$ cat src/rtl/reg_file_pkg.sv
// Shared types and sizes for the 4x16 register file with pending-write scoreboard.
package reg_file_pkg;

  localparam int unsigned WIDTH = 16;
  localparam int unsigned NREGS = 4;
  localparam int unsigned AW    = 2;

  typedef logic [AW-1:0] reg_addr_t;

  localparam reg_addr_t R0 = 2'd0;

endpackage

$ cat src/rtl/reg_read_port.sv
// One read port: 4:1 register select plus pending-hit, with optional write bypass.
// Bypass of same-cycle write data is built only when REG_FILE_BYPASS_EN is defined.
module reg_read_port
  import reg_file_pkg::*;
#(
  parameter int unsigned WIDTH = reg_file_pkg::WIDTH,
  parameter int unsigned NREGS = reg_file_pkg::NREGS
) (
  input  logic [NREGS-1:0][WIDTH-1:0] regs,
  input  logic [NREGS-1:0]            pending,
  input  reg_addr_t                   raddr,
  input  logic                        wr_valid,
  input  reg_addr_t                   waddr,
  input  logic [WIDTH-1:0]            wdata,
  output logic [WIDTH-1:0]            rdata,
  output logic                        hit
);

  always_comb begin
    rdata = regs[raddr];
    hit   = (raddr != R0) & pending[raddr];
`ifdef REG_FILE_BYPASS_EN
    // In-flight write wins over the array and satisfies the pending hazard.
    if (wr_valid && (raddr == waddr)) begin
      rdata = wdata;
      hit   = 1'b0;
    end
`endif
  end

`ifndef REG_FILE_BYPASS_EN
  logic unused_bypass;
  assign unused_bypass = ^{wr_valid, waddr, wdata};
`endif

endmodule

$ cat src/rtl/reg_file_4x16.sv
// 4-entry register file (r0 hardwired zero) with a lock/write-back pending scoreboard.
// Optional same-cycle write bypass on the read ports: REG_FILE_BYPASS_EN.
module reg_file_4x16
  import reg_file_pkg::*;
#(
  parameter int unsigned WIDTH = reg_file_pkg::WIDTH,
  parameter int unsigned NREGS = reg_file_pkg::NREGS
) (
  input  logic             clk,
  input  logic             rst_n,
  input  logic             we,
  input  reg_addr_t        waddr,
  input  logic [WIDTH-1:0] wdata,
  input  logic             lock,
  input  reg_addr_t        lock_addr,
  input  reg_addr_t        raddr1,
  input  reg_addr_t        raddr2,
  output logic [WIDTH-1:0] rdata1,
  output logic [WIDTH-1:0] rdata2,
  output logic             stall,
  output logic [NREGS-1:0] pending
);

  logic [NREGS-1:0][WIDTH-1:0] regs_q, regs_d;
  logic [NREGS-1:0]            pending_q, pending_d;
  logic                        wr_valid_c;
  logic                        byp_valid_c;
  logic                        hit1_c, hit2_c;

  assign wr_valid_c  = we & (waddr != R0);
  // Bypass is suppressed while in reset so reads stay zero.
  assign byp_valid_c = wr_valid_c & rst_n;

  // Next state: write-back clears pending, then a lock sets it (lock wins on a tie).
  always_comb begin
    regs_d    = regs_q;
    pending_d = pending_q;
    if (wr_valid_c) begin
      regs_d[waddr]    = wdata;
      pending_d[waddr] = 1'b0;
    end
    if (lock && (lock_addr != R0)) begin
      pending_d[lock_addr] = 1'b1;
    end
    regs_d[R0]    = '0;
    pending_d[R0] = 1'b0;
  end

  always_ff @(posedge clk or negedge rst_n) begin
    if (!rst_n) begin
      regs_q    <= '0;
      pending_q <= '0;
    end else begin
      regs_q    <= regs_d;
      pending_q <= pending_d;
    end
  end

  reg_read_port #(.WIDTH(WIDTH), .NREGS(NREGS)) u_rd1 (
    .regs     (regs_q),
    .pending  (pending_q),
    .raddr    (raddr1),
    .wr_valid (byp_valid_c),
    .waddr    (waddr),
    .wdata    (wdata),
    .rdata    (rdata1),
    .hit      (hit1_c)
  );

  reg_read_port #(.WIDTH(WIDTH), .NREGS(NREGS)) u_rd2 (
    .regs     (regs_q),
    .pending  (pending_q),
    .raddr    (raddr2),
    .wr_valid (byp_valid_c),
    .waddr    (waddr),
    .wdata    (wdata),
    .rdata    (rdata2),
    .hit      (hit2_c)
  );

  assign stall   = hit1_c | hit2_c;
  assign pending = pending_q;

endmodule
$ cat config.mk
export PLATFORM = asap7
export DESIGN_NAME = reg_file_4x16
export DESIGN_NICKNAME = d
export VERILOG_FILES = /design/src/rtl/reg_file_pkg.sv /design/src/rtl/reg_read_port.sv /design/src/rtl/reg_file_4x16.sv
export SDC_FILE = /design/constraint.sdc
export NUM_CORES = 1
export LEC_CHECK = 0
export BUFFER_PORTS_ARGS = -buffer_cell BUFx2_ASAP7_75t_R
export CAP_MARGIN = 15
export CORE_ASPECT_RATIO = 1.25
export CORE_MARGIN = 0.5
export CORE_UTILIZATION = 50
export CORNER = BC
export CTS_CLUSTER_DIAMETER = 40
export CTS_CLUSTER_SIZE = 8
export DETAILED_ROUTE_END_ITERATION = 10
export MAX_ROUTING_LAYER = M5
export PLACE_DENSITY = 0.72
export SLEW_MARGIN = 0
export SYNTH_ARGS = -nofsm -noshare
export SYNTH_HDL_FRONTEND = slang
export SYNTH_HIERARCHICAL = 1
export SYNTH_MINIMUM_KEEP_SIZE = 0
export SYNTH_SLANG_ARGS = --single-unit
export TNS_END_PERCENT = 1
$ cat constraint.sdc
# times in ps, capacitances in fF
create_clock -name clk -period 150 [get_ports clk]
set_input_delay 30 -clock clk [delete_from_list [all_inputs] [get_ports clk]]
set_output_delay 30 -clock clk [all_outputs]
set_load 2 [all_outputs]
==> impl_metrics.toml, run 1 <==
[timing]
grt_setup_unrepaired = "yes"
relSlewSlack_pct = 79.16
setup_viol = 34
whs_ps = 0.6532
fmax_ghz = 4.841
hold_viol = 0
finalCritPeriodShare_pct = 137.7
worstMarginPinSlew_ps = 66.69
period_needed_ps = 206.6
finClkSkew_ps = 0
final_max_slew_viol_count = 0
setup_ws_ps = -56.56

[floorplanning]
die_h_um = 13.19
num_rows = 44
die_w_um = 10.75
core-area_um2 = 114.8
dieArea_um2 = 141.7
ios = 65
initial_core_util_pct = 51.73

[cts]
path_clk_slew_ps = 22
cts.sinks = 51
cts_max_level = 2
cts_made_buffers = 5
tritoncts = "done"
clkLatencyLatePin_ps = 43
cts_buffer_depth = 2
ctsRootBufferMaster = "BUFx4"

[placed_design]
post_dp_cell_area_um2 = 68.21
io_buffers = 63
dp_slack_ps = -20.89
gp_congestion = 0.5775
dp_hpwl_um = 891.1

[pwr]
p_per_area_nw_per_um2 = 22810
p_leak_nw = 38.20
total_power_w = 0.001601
peakVddDrop_uv = 7760

[final_layout]
diodes = 0
area_delta_synth_final_pct = 18.19
drive_gt1_share_pct = 45.08
design_area_um2 = 70.20
fill_cells = 639
nets = 657

[grt]
grt_pass1_vias = 4066
grt_max_degree = 25
grt.overflow.total = 0
grt_util_all_layers_pct = 14.15
grt_pass1_wl_um = 1939

[outcome]
violations = "negative setup slack"
status = "complete, but fails checks"

[route]
dr_total_vias = 4448
drt-total-wl_um = 1213
vias_per_cell = 6.195
drt_iter0_drc = 98
drc = 0
post_drt_wl_per_cell_um = 1.689
postRouteAntennaNets = 0
first_pass_iters = 4

[setup_path]
start_kind = "register"
crit_type = "register to output pin"
cp_max_fo = 3
timing.critical_path.arrival_ps = 177
critPathCaptureType = "output pin"
worstPathRequired_ps = 120

[yosys]
netlist_area_um2 = 59.40
yosys_warnings = 34
synth_area_per_cell_um2 = 0.1237
syn_inst = 480

[job]
maxCapViolations = 0

[hold_path]
hp-class = "input pin to asynchronous set/reset pin"
-- per-layer routing --
metal / GRT usage [%] / up-vias / routed length, µm
M1: - / 1737 / -
M2: 24.25 / 2424 / 429
M3: 24.26 / 245 / 666
M4: 1.610 / 42 / 85
M5: 2.300 / 0 / 31
M6: - / 0 / 0
M7: - / - / 0
-- report_power, final --
part	total (W)	switching [W]	internal, W
Clock	0.000310	0.000175	0.000135
Combinational	0.000715	0.000387	0.000328
Sequential	0.000576	0.0000407	0.000536
-- path summary, 6_finish.rpt --
| kind | startpoint | endpoint | slack (ps) | depth (start not counted) |
|---|---|---|---|---|
| max in group asynchronous | rst_n | pending[3] | 100 | 3 |
| worst min-delay path | rst_n | regs_q[49] | 0.7 | 2 |
| worst min register to register | regs_q[21] | regs_q[21] | 40 | 1 |
| min in group clk | lock_addr[1] | pending[3] | 3 | 2 |
| worst max register to register | pending[3] | pending[3] | 39 | 4 |
| worst max-delay path | pending[3] | stall | -57 | 6 |
-- sequential cells by signal (all words and copies together) (netlist names) --
register	count
regs_q	48
pending	3
-- through the flow --
stage | TNS [ps] | instances | util, %
final | -1318 | 718 | 61.14
after global routing | -1507 | 718 | 61.14
after CTS | -1329 | 717 | 61.05
after detailed placement | -597.3 | 705 | 59.40
after global placement | -565.8 | 705 | 59.40
after floorplan | 0 | 562 | -
-- critical path, stage by stage, from the launching register on --
cell and delay (ps):
DFFASRHQNx1 45, INVx2 10, AND2x4 15, AO21x1 16, AO21x2 17, OR2x2 16, BUFx3 13
-- placed cells by master, fill, tap and decap left out --
cell / count
INVx1: 85
NAND2x1: 66
OA211x2: 64
BUFx2: 61
DFFASRHQNx1: 51
TIEHIx1: 51
INVx2: 34
NOR2x2: 33
TIELOx1: 33
AO21x1: 22
OA21x2: 17
AND4x1: 16
OR3x1: 16
BUFx3: 15
BUFx6f: 15
AND2x4: 12
AO21x2: 12
AND2x2: 5
BUFx4: 5
INVx3: 4
NAND3x2: 2
AO32x1: 2
AND3x1: 2
NAND2x2: 1
OAI22x1: 1
OR2x2: 1
AOI21x1: 1
AND3x4: 1
BUFx12: 1
INVx5: 1
-- area by class of cell --
class | count | area, µm² | share of cell area, %
flip-flops and latches | 51 | 19.33 | 27.54
inverters | 122 | 5.919 | 8.432
multi-input cells | 274 | 29.85 | 42.51
clock inverters | 2 | 0.1750 | 0.2492
well taps | 88 | 2.566 | 3.655
clock buffers | 6 | 0.7436 | 1.059
repair buffers | 91 | 7.946 | 11.32
tie cells | 84 | 3.674 | 5.234
-- timing repair --
action,CTS,global route
hold buffers,3,1
setup endpoints to repair,35,36
gates cloned,0,0
endpoints found under the hold margin,16,1
gates resized for setup,40,2
setup buffers,1,0
(Power assumes the default switching activity.)
==> run 2, diff against run 1 <==
==> constraint.sdc (replaced) <==
# times in ps, capacitances in fF
create_clock -name clk -period 260 [get_ports clk]
set_input_delay 52 -clock clk [delete_from_list [all_inputs] [get_ports clk]]
set_output_delay 52 -clock clk [all_outputs]
set_load 2 [all_outputs]
==> impl_metrics.toml, run 2 (synthesized netlist as in run 1, its figures left out) <==
[route]
first_pass_iters = 4
vias_per_cell = 6.124
post_drt_wl_per_cell_um = 1.679
drt-total-wl_um = 1177
postRouteAntennaNets = 0
drc = 0
dr_total_vias = 4293
drt_iter0_drc = 63

[cts]
cts_made_buffers = 5
cts_buffer_depth = 2
tritoncts = "done"
cts_hold_buf = 0
clkLatencyLatePin_ps = 44
postCtsSetupBuffers = 0
cts.sinks = 51
path_clk_slew_ps = 22
cts-resized-gates = 0
cts_max_level = 2
ctsRootBufferMaster = "BUFx4"

[final_layout]
fill_cells = 661
area_delta_synth_final_pct = 13.62
regMostFlops = "regs_q"
drive_gt1_share_pct = 38.01
largest_reg_flops = 48
diodes = 0
finalNonFillerCells = 701
layout_common_cells = "INVx1 (119), NAND2x1 (66), OA211x2 (64)"
nets = 640
mostFrequentLayoutCell = "INVx1"

[timing]
totalNegativeSetupSlack_ps = 0
hold_viol = 0
finalCritPeriodShare_pct = 89.08
period_needed_ps = 231.6
setup_viol = 0
worstMarginPinSlew_ps = 179.8
finClkSkew_ps = 0
relSlewSlack_pct = 43.82
final_max_slew_viol_count = 0
fmax_ghz = 4.318
grt_setup_unrepaired = "no"

[setup_path]
r2r_cells = 2
timing.critical_path.arrival_ps = 180
worstPathRequired_ps = 208
r2r-end = "pending[3]"
critPathLaunch = "pending[3]"
start_kind = "register"
critPathCaptureType = "output pin"
rrSetupSlack_ps = 171
critPathCapture = "stall"
timing.rr.start = "pending[3]"
cp_max_fo = 4
crit_type = "register to output pin"

[placed_design]
io_buffers = 63
dp_hpwl_um = 830.4
gp_congestion = 0.5627
placed_cells = 693

[floorplanning]
die_w_um = 10.75
num_rows = 44
core-area_um2 = 114.8
ios = 65
dieArea_um2 = 141.7
die_h_um = 13.19
initial_core_util_pct = 51.73

[grt]
grt.overflow.total = 0
grt_pass1_wl_um = 1906
grt_max_degree = 52
grt_util_all_layers_pct = 13.81
grt_pass1_vias = 4046

[hold_path]
holdPathStages = 2
hp-class = "input pin to register"

[job]
maxCapViolations = 0

[outcome]
status = "finished clean"

[pwr]
peakVddDrop_uv = 3928
p_leak_nw = 35.61
p_per_area_nw_per_um2 = 13250
[run 2: cell count changes in the layout (fill, tap and decap cells not counted)]
cell and delta:
INVx1 +34, INVx2 -34, BUFx6f -12, BUFx3 -7, BUFx2 +2
[run 2: how the worst min path moves through the flow]
stage / from / endpoint / slack, ps
3_3_place_gp: pending[2] / pending[2] / 39
4_1_cts: lock_addr[0] / pending[2] / 12
5_1_grt: lock_addr[0] / pending[2] / 11
6_report: lock_addr[0] / pending[2] / 12
3_5_place_dp: pending[2] / pending[2] / 39
2_1_floorplan: rst_n / pending[1] / 35
[run 2: worst max-delay path, cell delays in order, from the launching register on]
cell and delay (ps):
DFFASRHQNx1 41, INVx1 14, AND2x4 17, AO21x1 15, AO21x2 16, OR2x2 16, BUFx2 15
[run 2: layer usage]
layer  GRT usage, %  wire length [µm]  share of wire, %  up-vias
M4            1.991                86               7.3       43
M2            24.02               425                36     2325
M7                -                 0                 0        -
M3            23.09               636                54      222
M6                -                 0                 0        0
M5            2.213                29               2.5        0
M1                -                 -                 -     1703
[run 2: cell type report]
cell class | count | area [µm²] | share of cell area (%)
tap | 88 | 2.566 | 3.802
sequential | 51 | 19.33 | 28.65
inverter | 122 | 5.424 | 8.036
clock buffer | 6 | 0.7436 | 1.102
multi-input combinational | 274 | 29.85 | 44.22
tie | 84 | 3.674 | 5.444
timing repair buffer | 74 | 5.730 | 8.490
clock inverter | 2 | 0.1750 | 0.2592
[run 2: stage by stage]
stage          setup WS, ps  area (µm²)  hold WS, ps  total power [W]  util [%]
2_1_floorplan         79.76       62.99        35.10        0.0006571         -
3_3_place_gp          33.99       66.57        38.74        0.0007177     57.97
3_5_place_dp          31.81       66.57        38.63        0.0007217     57.97
4_1_cts               26.67       67.49        11.83        0.0008959     58.77
5_1_grt               19.90       67.49        10.83        0.0009241     58.77
6_report              28.40       67.49        12.30        0.0008942     58.77
[run 2: power by group]
group / internal (W) / switching [W]
logic: 0.000171 / 0.000218
registers: 0.000310 / 0.0000153
clock network: 0.0000778 / 0.000102
==> run 3, diff against run 2 <==
--- a/config.mk
+++ b/config.mk
@@ -5,6 +5,7 @@
 export SDC_FILE = /design/constraint.sdc
 export NUM_CORES = 1
 export LEC_CHECK = 0
+export ABC_AREA = 1
 export BUFFER_PORTS_ARGS = -buffer_cell BUFx2_ASAP7_75t_R
 export CAP_MARGIN = 15
 export CORE_ASPECT_RATIO = 1.25
==> impl_metrics.toml, run 3 <==
[outcome]
status = "finished clean"

[cts]
postCtsSetupBuffers = 0
cts_buffer_depth = 2
cts-resized-gates = 0
path_clk_slew_ps = 21
clkLatencyLatePin_ps = 43
cts_made_buffers = 5
cts_hold_buf = 0
cts_max_level = 2
cts.sinks = 51
tritoncts = "done"
ctsRootBufferMaster = "BUFx4"

[route]
vias_per_cell = 5.680
post_drt_wl_per_cell_um = 1.563
dr_total_vias = 4703
drc = 0
postRouteAntennaNets = 0
first_pass_iters = 3
drt-total-wl_um = 1294
drt_iter0_drc = 63

[timing]
worstMarginPinSlew_ps = 187.3
fmax_ghz = 4.466
totalNegativeSetupSlack_ps = 0
finClkSkew_ps = 0
period_needed_ps = 223.9
setup_viol = 0
final_max_slew_viol_count = 0
relSlewSlack_pct = 41.47
hold_viol = 0
grt_setup_unrepaired = "no"
finalCritPeriodShare_pct = 86.11

[pwr]
total_power_w = 0.0009497
p_leak_nw = 36.92
peakVddDrop_uv = 3740
p_per_area_nw_per_um2 = 12290

[final_layout]
design_area_um2 = 77.27
area_delta_synth_final_pct = 12.50
regMostFlops = "regs_q"
drive_gt1_share_pct = 20.08
largest_reg_flops = 48
mostFrequentLayoutCell = "INVx1"
diodes = 0
final-seq-area_um2 = 19.33
nets = 759
multi_input_area_um2 = 36.73
fill_cells = 789
layout_common_cells = "INVx1 (164), NAND2x1 (110), OAI21x1 (106)"

[setup_path]
rrSetupSlack_ps = 164
r2r_cells = 3
critPathMaxStageDelay_ps = 29
path_cells = "BUFx2 > BUFx6f > OR2x2 > NAND2x1 > NAND2x2 > BUFx2"
cp_max_fo = 16
timing.critical_path.arrival_ps = 172
critPathSlowestCell = "BUFx2"
crit_path_frequent_cell = "BUFx2"
r2r-end = "pending[2]"
critPathCaptureType = "output pin"
path_buf_inv = 3
crit_type = "input pin to output pin"
crit_family = "buffers and inverters"
start_kind = "input pin"
worstPathRequired_ps = 208
timing.rr.start = "pending[2]"

[placed_design]
io_buffers = 63
gp_congestion = 0.5615
post_dp_cell_area_um2 = 76.38
dp_hpwl_um = 957.6

[yosys]
yosys_warnings = 34
syn_inst = 600
synth_area_per_cell_um2 = 0.1145
netlist_area_um2 = 68.69

[floorplanning]
die_w_um = 11.48
initial_core_util_pct = 50.85
num_rows = 48
core-area_um2 = 135.1
dieArea_um2 = 162.0
ios = 65
die_h_um = 14.10

[hold_path]
hold_start = "lock_addr[0]"
holdPathStages = 2
hold_end = "pending[2]"
hp-class = "input pin to register"

[grt]
grt_pass1_vias = 4458
grt_max_degree = 52
grt.overflow.total = 0
grt_util_all_layers_pct = 13.23
grt_pass1_wl_um = 2094

[job]
maxCapViolations = 0
-- run 3: layout make-up --
class,instances,area share [%]
repair buffers,77,7.906
inverters,169,10.02
multi-input cells,343,47.53
clock buffers,8,1.151
well taps,96,3.623
flip-flops and latches,51,25.02
tie cells,84,4.755
-- run 3: worst register-to-register path, stage delays in order (launching register included) --
cell and delay, ps:
DFFASRHQNx1 41, INVx1 20, OAI21x1 15, OAI21x1 8
-- run 3: worst max path at each step --
stage                          from          to  cells after the start
after CTS                 raddr2[0]       stall                      6
after global routing      raddr2[0]       stall                      6
final                     raddr2[0]  rdata2[12]                      6
after global placement    raddr2[0]       stall                      6
after floorplan           raddr1[0]       stall                      5
after detailed placement  raddr2[0]       stall                      6
-- run 3: layer usage --
metal | GRT usage [%] | routed length [µm] | vias to the layer above
M2 | 21.22 | 468 | 2518
M6 | - | 0 | 0
M3 | 23.19 | 711 | 192
M4 | 2.005 | 75 | 49
M5 | 2.596 | 38 | 0
M7 | - | 0 | -
M1 | - | - | 1944
-- run 3: stage by stage --
step / std cells / hold slack (ps) / utilization, % / worst slack [ps]
floorplan: 682 / 35.10 / - / 74.95
global placement: 820 / 39.72 / 56.55 / 36.08
detailed placement: 820 / 39.96 / 56.55 / 36.51
CTS: 828 / 13.19 / 57.21 / 36.28
global route: 828 / 12.14 / 57.21 / 31.05
finish: 828 / 14.74 / 57.21 / 36.11
-- run 3: report_power, final --
group	total, W	switching, W	internal [W]
Sequential	0.000313	0.0000141	0.000298
Clock	0.000174	0.0000916	0.0000821
Combinational	0.000463	0.000309	0.000154
